--- src/rtl/spi_flash_pkg.sv ---
// spi_flash_pkg: opcodes, FSM state encoding and word width shared by the SPI flash responder
package spi_flash_pkg;
   localparam logic [7:0] CMD_READ      = 8'h03;
   localparam logic [7:0] CMD_FAST_READ = 8'h0B;
   localparam int         WORD_W        = 16;
   typedef enum logic [2:0] {IDLE, CMD, ADDR, DUMMY, FETCH, DATA, IGNORE} state_t;
endpackage

--- src/rtl/spi_pin_sync.sv ---
// spi_pin_sync: 2-flop synchronizers for cs/sclk/mosi plus sclk rise/fall pulses in the clk domain
module spi_pin_sync (
   input  logic clk,
   input  logic rst,
   input  logic cs,
   input  logic sclk,
   input  logic mosi,
   output logic cs_s,
   output logic mosi_s,
   output logic rise,
   output logic fall
);
   logic [1:0] cs_q, mosi_q;
   logic [2:0] sclk_q;
   // cs resets deasserted so the FSM stays idle while the pins settle
   always_ff @(posedge clk or posedge rst)
      if (rst) begin
         cs_q   <= 2'b11;
         mosi_q <= 2'b00;
         sclk_q <= 3'b000;
      end else begin
         cs_q   <= {cs_q[0], cs};
         mosi_q <= {mosi_q[0], mosi};
         sclk_q <= {sclk_q[1:0], sclk};
      end
   assign cs_s   = cs_q[1];
   assign mosi_s = mosi_q[1];
   assign rise   = sclk_q[1] & ~sclk_q[2];
   assign fall   = ~sclk_q[1] & sclk_q[2];
endmodule

--- src/rtl/spi_flash_responder.sv ---
// spi_flash_responder: mode-0 single-SPI flash target streaming 16-bit words from a word-addressed memory.
// SPI_FAST_READ_EN enables opcode 0x0B with DUMMY_BITS dummy clocks.
module spi_flash_responder
   import spi_flash_pkg::*;
#(
   parameter int MEM_AW     = 16,
   parameter int ADDR_BITS  = 24,
   parameter int DUMMY_BITS = 8
) (
   input  logic              clk,
   input  logic              rst,
   input  logic              spi_cs,
   input  logic              spi_sclk,
   input  logic              spi_mosi,
   output logic              spi_miso_o,
   output logic              spi_miso_oe,
   output logic              mem_rd,
   output logic [MEM_AW-1:0] mem_addr,
   input  logic [WORD_W-1:0] mem_rdata,
   output logic              active
);
   localparam int CW = $clog2(ADDR_BITS + DUMMY_BITS + 1);
   logic              cs_s, mosi_s, rise, fall, rd_q;
   state_t            state;
   logic [CW-1:0]     cnt;
   logic [4:0]        bit_cnt;
   logic [MEM_AW-1:0] a_sh, a_next, waddr;
   logic [WORD_W-1:0] shreg, next_word;
`ifdef SPI_FAST_READ_EN
   logic              fast;
`endif
   spi_pin_sync u_sync (
      .clk    (clk),
      .rst    (rst),
      .cs     (spi_cs),
      .sclk   (spi_sclk),
      .mosi   (spi_mosi),
      .cs_s   (cs_s),
      .mosi_s (mosi_s),
      .rise   (rise),
      .fall   (fall)
   );
   // only the low MEM_AW address bits are kept; the opcode lands in the low byte
   assign a_next     = {a_sh[MEM_AW-2:0], mosi_s};
   assign spi_miso_o = shreg[WORD_W-1];
   assign active     = state != IDLE;
   always_ff @(posedge clk or posedge rst)
      if (rst) begin
         state       <= IDLE;
         cnt         <= '0;
         bit_cnt     <= '0;
         a_sh        <= '0;
         waddr       <= '0;
         shreg       <= '0;
         next_word   <= '0;
         rd_q        <= 1'b0;
         mem_rd      <= 1'b0;
         mem_addr    <= '0;
         spi_miso_oe <= 1'b0;
`ifdef SPI_FAST_READ_EN
         fast        <= 1'b0;
`endif
      end else begin
         mem_rd <= 1'b0;
         rd_q   <= mem_rd;
         if (cs_s) begin
            state       <= IDLE;
            spi_miso_oe <= 1'b0;
            shreg       <= '0;
            cnt         <= '0;
            bit_cnt     <= '0;
         end else
            case (state)
               IDLE: begin
                  state <= CMD;
                  cnt   <= '0;
               end
               CMD:
                  if (rise) begin
                     a_sh <= a_next;
                     cnt  <= cnt + CW'(1);
                     if (cnt == CW'(7)) begin
                        cnt   <= '0;
`ifdef SPI_FAST_READ_EN
                        fast  <= a_next[7:0] == CMD_FAST_READ;
                        state <= (a_next[7:0] == CMD_READ || a_next[7:0] == CMD_FAST_READ) ? ADDR : IGNORE;
`else
                        state <= a_next[7:0] == CMD_READ ? ADDR : IGNORE;
`endif
                     end
                  end
               ADDR:
                  if (rise) begin
                     a_sh <= a_next;
                     cnt  <= cnt + CW'(1);
                     if (cnt == CW'(ADDR_BITS - 1)) begin
                        cnt   <= '0;
`ifdef SPI_FAST_READ_EN
                        state <= fast ? DUMMY : FETCH;
`else
                        state <= FETCH;
`endif
                     end
                  end
`ifdef SPI_FAST_READ_EN
               DUMMY:
                  if (rise) begin
                     cnt <= cnt + CW'(1);
                     if (cnt == CW'(DUMMY_BITS - 1)) begin
                        cnt   <= '0;
                        state <= FETCH;
                     end
                  end
`endif
               // issue the read, then load the word the clk after the strobe
               FETCH:
                  if (rd_q) begin
                     shreg       <= mem_rdata;
                     spi_miso_oe <= 1'b1;
                     bit_cnt     <= '0;
                     state       <= DATA;
                  end else if (!mem_rd) begin
                     mem_rd   <= 1'b1;
                     mem_addr <= a_sh;
                     waddr    <= a_sh;
                  end
               DATA: begin
                  if (rd_q)
                     next_word <= mem_rdata;
                  if (rise) begin
                     bit_cnt <= bit_cnt + 5'd1;
                     if (bit_cnt == 5'd7) begin
                        mem_rd   <= 1'b1;
                        mem_addr <= waddr + MEM_AW'(1);
                     end
                  end else if (fall && bit_cnt != 5'd0) begin
                     if (bit_cnt == 5'd16) begin
                        shreg   <= next_word;
                        bit_cnt <= '0;
                        waddr   <= waddr + MEM_AW'(1);
                     end else
                        shreg <= {shreg[WORD_W-2:0], 1'b0};
                  end
               end
               IGNORE: ;
               default: state <= IDLE;
            endcase
      end
endmodule

--- config.mk ---
export PLATFORM = asap7
export DESIGN_NAME = spi_flash_responder
export DESIGN_NICKNAME = d
export VERILOG_FILES = /design/src/rtl/spi_flash_pkg.sv /design/src/rtl/spi_pin_sync.sv /design/src/rtl/spi_flash_responder.sv
export SDC_FILE = /design/constraint.sdc
export NUM_CORES = 1
export LEC_CHECK = 0
export BUFFER_PORTS_ARGS = -buffer_cell BUFx4_ASAP7_75t_R
export CAP_MARGIN = 20
export CORE_ASPECT_RATIO = 0.6
export CORE_MARGIN = 0.75
export CORE_UTILIZATION = 60
export CORNER = BC
export CTS_BUF_LIST = BUFx4_ASAP7_75t_R
export DETAILED_ROUTE_END_ITERATION = 10
export PLACE_DENSITY = 0.93
export RECOVER_POWER = 100
export SYNTH_ARGS = -nofsm -noshare
export SYNTH_HDL_FRONTEND = slang
export SYNTH_SLANG_ARGS = --single-unit
export TNS_END_PERCENT = 5
--- constraint.sdc ---
# times in ps, capacitances in fF
create_clock -name clk -period 370 [get_ports clk]
set_input_delay 18.5 -clock clk [delete_from_list [all_inputs] [get_ports clk]]
set_output_delay 18.5 -clock clk [all_outputs]
set_load 1 [all_outputs]
# Word-level counts from Yosys, hierarchy flattened
# Index checks and enable logic that the tools add are counted.
# totals
ff_bits	104
in_bits	21
output_inout_bits	20
word_cells	113
# op_classes
n_addsub	3
eq_ne	27
muxes	44
n_bitwise	5
reduce_logical	20
# op_table
cell	n
$mux W16	12
$pmux W16 S2	3
$mux W6	5
$mux W5	5
$mux W3	7
$ne A3 B2 Y1 const B	7
$pmux W6 S3	1
$add A16 B1 Y16 const B	1
$pmux W3 S5	1
$ne A2 B2 Y1 const B	7
$reduce_and A6 Y1	2
$pmux W5 S2	1
$eq A3 B3 Y1 const B	3
$reduce_and A3 Y1	3
$eq A8 B2 Y1 const B	1
$mux W1	8
$ne A4 B3 Y1 const B	2
$reduce_and A4 Y1	2
$reduce_and A7 Y1	1
$add A6 B1 Y6 const B	1
$eq A6 B3 Y1 const B	1
$eq A6 B5 Y1 const B	1
$reduce_bool A2 Y1	3
$reduce_bool A3 Y1	2
other kinds (15)	19

# Longest topological paths before layout
# logic_depth
word_depth	7
depth_mapped	8
ltp_nobuf	6

# By module
# A second synthesis with hierarchy kept.
# unflattened
hier_cells	589
hier_area_um2	84.272
# by_module_without_submodules
mod	instances	cells_per_inst	area_per_inst_um2	seq_area_each_um2
spi_flash_responder	1	572	80.992	36.771
spi_pin_sync	1	17	3.280	2.654

# Worst setup path after synthesis
# Ideal clock, no wire load.
# synth_timing
kind	register to register
start	register state[1]
end	register cnt[2]
setup_time_ps	14.6
t_arrival_ps	201.2
t_required_ps	355.4
path_slack_ps	154.2
path_stages_with_launch	7
path_buffers	1
synth_period_minus_slack_ps	215.8
cell_sequence	DFFASRHQNx1 BUFx2 XOR2x2 OA211x2 OR4x1 XOR2x2 AND2x2
# synth_between
elab_chain_cells	3
word_cells_on_any_way	9
cone_classes	eq/ne (4); mux (2); reduce/logical (3)
# synth_rtl
element	line_no	text
start, declared	spi_flash_responder.sv:24	state_t state;
start signal, assigned	spi_flash_responder.sv:88	state <= a_next[7:0] == CMD_READ ? ADDR : IGNORE;
$eq A3 B1 Y1 (tied with other cells)	spi_flash_responder.sv:73	case (state)
$ne A3 B2 Y1 (no line) (tied with other cells)	-	
$reduce_and A3 Y1 (no line) or $mux W6 (tied branches)	-	
end signal, assigned	spi_flash_responder.sv:81	cnt <= cnt + CW'(1);
end signal, assigned	spi_flash_responder.sv:95	cnt <= cnt + CW'(1);
end, declared	spi_flash_responder.sv:25	logic [CW-1:0] cnt;
# Parallel ways exist; a longest one is shown, timed or not.
# A chain may end at the register's enable or synchronous reset.

# Final worst setup path
# layout_timing
start	register state[1]
end	register mem_addr[12]
# layout_between
elab_chain_cells	3
word_cells_on_any_way	9
cone_classes	eq/ne (6); mux (1); reduce/logical (2)
# layout_rtl
element	line_no	text
$eq A3 B3 Y1	spi_flash_responder.sv:73	
$ne A2 B2 Y1 (no line) or $reduce_bool A2 Y1 (tied branches)	-	
$reduce_and A6 Y1 (no line)	-	
end signal, assigned	spi_flash_responder.sv:124	mem_addr <= a_sh;
end signal, assigned	spi_flash_responder.sv:134	mem_addr <= waddr + MEM_AW'(1);
end, declared	spi_flash_responder.sv:18	output logic [MEM_AW-1:0] mem_addr,
# Parallel ways exist; a longest one is shown, timed or not.

==> metrics.log <==
[metrics] run status: complete, no violations
[metrics] Core Rows: 33
[metrics] clock net sink count: approximately 100
[metrics] maximum clock path buffer count: 2
[metrics] clock root buffer: BUFx4_ASAP7_75t_R
[metrics] arrival time at the worst endpoint: 351 ps
[metrics] most area-consuming cells after synthesis: DFFASRHQNx1_ASAP7_75t_R, OA21x2_ASAP7_75t_R, NAND2x1_ASAP7_75t_R
[metrics] post-synthesis sequential element count: around 100
[metrics] maximum clock skew at final layout: between 4 and 5 ps
[metrics] total design power: around 1.7 mW
[metrics] leakage power total: about 44 nW
[metrics] Hold WC Path Type: input port to flip-flop
[metrics] Synth Area per Inst: between 0.1 and 0.15 um2
[metrics] floorplan die area: 176 um2
[metrics] proportion of synthesized chip area in sequential cells: ~48%
[metrics] worst max-slew margin expressed relative to the limit: 39.9%
[metrics] max-slew violation count: 0
[metrics] first-pass iteration count of the detailed router: 4
[metrics] Fmax: 3190 MHz
[metrics] M2 usage: a little under 30%
[metrics] # Max-Cap Violations: 0
[metrics] number of post-CTS setup repair buffers: 0
[metrics] critical path class: flip-flop to flip-flop
[metrics] vias per std cell: 7.69
[metrics] global route hottest layer: M2
[metrics] warnings from Yosys: 1
[metrics] H-tree depth: 3
[metrics] first-pass GRT wire length: ~2700 um
[metrics] Die Ht: 10.6 um
[metrics] wire per inst: 2.08 um
[metrics] final routed wirelength across all metal layers: 1670 um
[metrics] fin util: 70.8%
[metrics] shortest clock period the worst path allows after layout: roughly 310 ps
[metrics] total inserted antenna cells: 0
[metrics] peak supply drop: ~5.5 mV
[metrics] area added between synthesis and finish: 15.6%
[metrics] detailed placement HPWL: between 1000 and 1500 um
[metrics] Clock Pin Slew Worst Setup and Hold Paths: around 24 ps
[metrics] pin count of the biggest net entering global routing: 60
[metrics] total routing usage reported by global routing: between 10% and 20%
[metrics] top-area cell type share of the netlist area: 47.9%
[metrics] Crit. End Element: flip-flop
[metrics] total power divided by cell area: roughly 18,000 nW/um2
[metrics] Clock Latency Late Sink: just over 50 ps
[metrics] total grt overflow: 0
[metrics] post-synthesis instance area: roughly 80 um2
[metrics] DIE WIDTH: 16.6 um
[metrics] post-layout worst setup margin: approximately 57 ps
[metrics] clock tree from TritonCTS: built
[metrics] via count of the first global-routing pass: 5,445
[metrics] RSZ-0062 raised after global routing: no
[metrics] number of setup violations in the final report: 0
[metrics] I/O Pins: 41
[metrics] core area: ~130 um2
[metrics] First DRT Iteration DRCs: about 240
[metrics] total CTS buffers: 9
[metrics] instance count of the mapped netlist: 561
[metrics] share of post-route cells with drive strength above 1: around 30%
[metrics] number of buffers inserted by port buffering: 40
[metrics] maximum net fanout on the critical path: 18
[metrics] gpl congestion: 0.590
[metrics] via count: 6,156
[metrics] initial cell density of the core: 61.3%
[metrics] final routed DRC violation total: 0
[metrics] cell accounting for the most synthesized area: DFFASRHQNx1_ASAP7_75t_R
[metrics] M4 capacity usage during global routing: about 3%
[metrics] setup slack at placement: 104 ps
[metrics] final critical-path share of the clock period: ~85%
[metrics] number of library cell types mapped by synthesis: 40
[metrics] Setup crit start kind: flip-flop
[metrics] M3 capacity usage during global routing: a little under a quarter
[metrics] DRT antenna net count: 0
[metrics] Final Hold Violating Endpoints: 0
[metrics] number of nets in the layout: between 700 and 800
[metrics] Worst Max-Slew Pin Slew: approximately 190 ps
[metrics] final total negative setup slack: 0 ps
[metrics] Req. time, crit path: slightly above 400 ps
-- synth_stat cells, drive strengths merged --
| cell | instances |
|---|---|
| AND2 | 15 |
| AO21 | 24 |
| AO31 | 1 |
| NOR3 | 1 |
| DFFASRHQN | 104 |
| OR3 | 52 |
| AND3 | 21 |
| AO32 | 1 |
| AOI21 | 16 |
| XOR2 | 5 |
| INV | 67 |
| OR5 | 3 |
| NOR2 | 7 |
| BUF | 35 |
| AND5 | 1 |
| AOI211 | 1 |
| OAI22 | 19 |
| OAI21 | 17 |
| AO22 | 3 |
| AND4 | 10 |
| OR2 | 9 |
| AOI22 | 4 |
| TIEHI | 1 |
| OA21 | 48 |
| OA22 | 3 |
| XNOR2 | 2 |
| NAND2 | 55 |
| OA211 | 23 |
| OR4 | 10 |
| OA31 | 3 |
-- path summary, 6_finish.rpt --
kind                                     to  depth (start not counted)  slack [ps]      startpoint
setup / recovery               mem_addr[12]                          6          57        state[1]
max in group asynchronous  u_sync.mosi_q[0]                          5         196             rst
hold / removal             u_sync.sclk_q[0]                          4           5        spi_sclk
min in group asynchronous      next_word[2]                          4          32             rst
setup reg to reg               mem_addr[12]                          6          57        state[1]
hold reg to reg              u_sync.cs_q[1]                          1          31  u_sync.cs_q[0]
-- what timing repair did --
item / in CTS / in global routing
endpoints found under the hold margin: 52 / 0
hold buffers: 43 / 0
resized for setup: 0 / 0
-- worst max-delay path, stage by stage (launching register included) --
cell                     delay (ps)
DFFASRHQNx1_ASAP7_75t_R          78
INVx1_ASAP7_75t_R                27
OR4x1_ASAP7_75t_R                26
OA31x2_ASAP7_75t_R               46
INVx1_ASAP7_75t_R                55
OA211x2_ASAP7_75t_R              52
AOI21x1_ASAP7_75t_R              10
-- power by group --
part | internal, mW | total (mW) | switching (mW)
combinational | 0.368 | 0.682 | 0.314
clock | 0.0769 | 0.228 | 0.151
sequential | 0.588 | 0.765 | 0.177
total | 1.03 | 1.68 | 0.642
-- layout by cell type, fill, tap and decap left out, types with 8 or more instances in the layout --
master / Yosys / layout
OR3x1_ASAP7_75t_R: 50 / 50
BUFx2_ASAP7_75t_R: 21 / 50
BUFx4_ASAP7_75t_R: 0 / 50
AOI21x1_ASAP7_75t_R: 16 / 16
AND4x1_ASAP7_75t_R: 10 / 10
OR2x2_ASAP7_75t_R: 8 / 8
OAI21x1_ASAP7_75t_R: 17 / 17
AND2x2_ASAP7_75t_R: 15 / 15
AND3x1_ASAP7_75t_R: 21 / 21
OA21x2_ASAP7_75t_R: 48 / 48
OAI22x1_ASAP7_75t_R: 19 / 19
OR4x1_ASAP7_75t_R: 9 / 9
AO21x1_ASAP7_75t_R: 24 / 24
OA211x2_ASAP7_75t_R: 23 / 23
DFFASRHQNx1_ASAP7_75t_R: 104 / 104
NAND2x1_ASAP7_75t_R: 54 / 54
INVx1_ASAP7_75t_R: 64 / 65
TIEHIx1_ASAP7_75t_R: 1 / 104
-- registers in the layout (all words and copies together) (netlist names) --
name / flops
a_sh: 16
bit_cnt: 5
cnt: 6
mem_addr: 16
mem_rd: 1
next_word: 16
rd_q: 1
shreg: 16
spi_miso_oe: 1
state: 3
u_sync.cs_q: 2
u_sync.mosi_q: 2
u_sync.sclk_q: 3
waddr: 16
-- metrics by stage --
step | cell area, um2 | hold slack, ps | instances
after CTS | 95.4 | 4.72 | 801
after global routing | 95.1 | 3.23 | 801
after detailed placement | 90.5 | 24.8 | 742
after global placement | 90.4 | 24.7 | 741
after floorplan | 86.8 | 8.53 | 664
final | 95.1 | 5.13 | 801
-- per-layer routing --
layer  vias up  wire length, um  share of wire [%]
M1        2164                -                  -
M2        3371              547                 33
M3         554              824                 49
M4          65              246                 15
M5           2               49                2.9
M6           0                1              0.060
M7           -                0                  0
-- cell families after synthesis --
kind of cell,count (synthesis),share of synthesized area [%]
buf+inv,102,7.37
other cells,1,0.0532
flops,104,47.9
compound gates,163,23.0
simple gates,184,20.3
xor+xnor,7,1.38
-- final cells by class --
cell class	instances	area [um2]
Tap cell	66	1.92
Clock buffer	10	1.02
Timing Repair Buffer	90	7.73
Tie cell	104	4.55
Clock inverter	6	0.758
Inverter	67	2.96
Fill cell	617	39.1
Multi-Input combinational cell	354	36.7
Sequential cell	104	39.4
No activity file was read; power rests on OpenSTA's default activity.
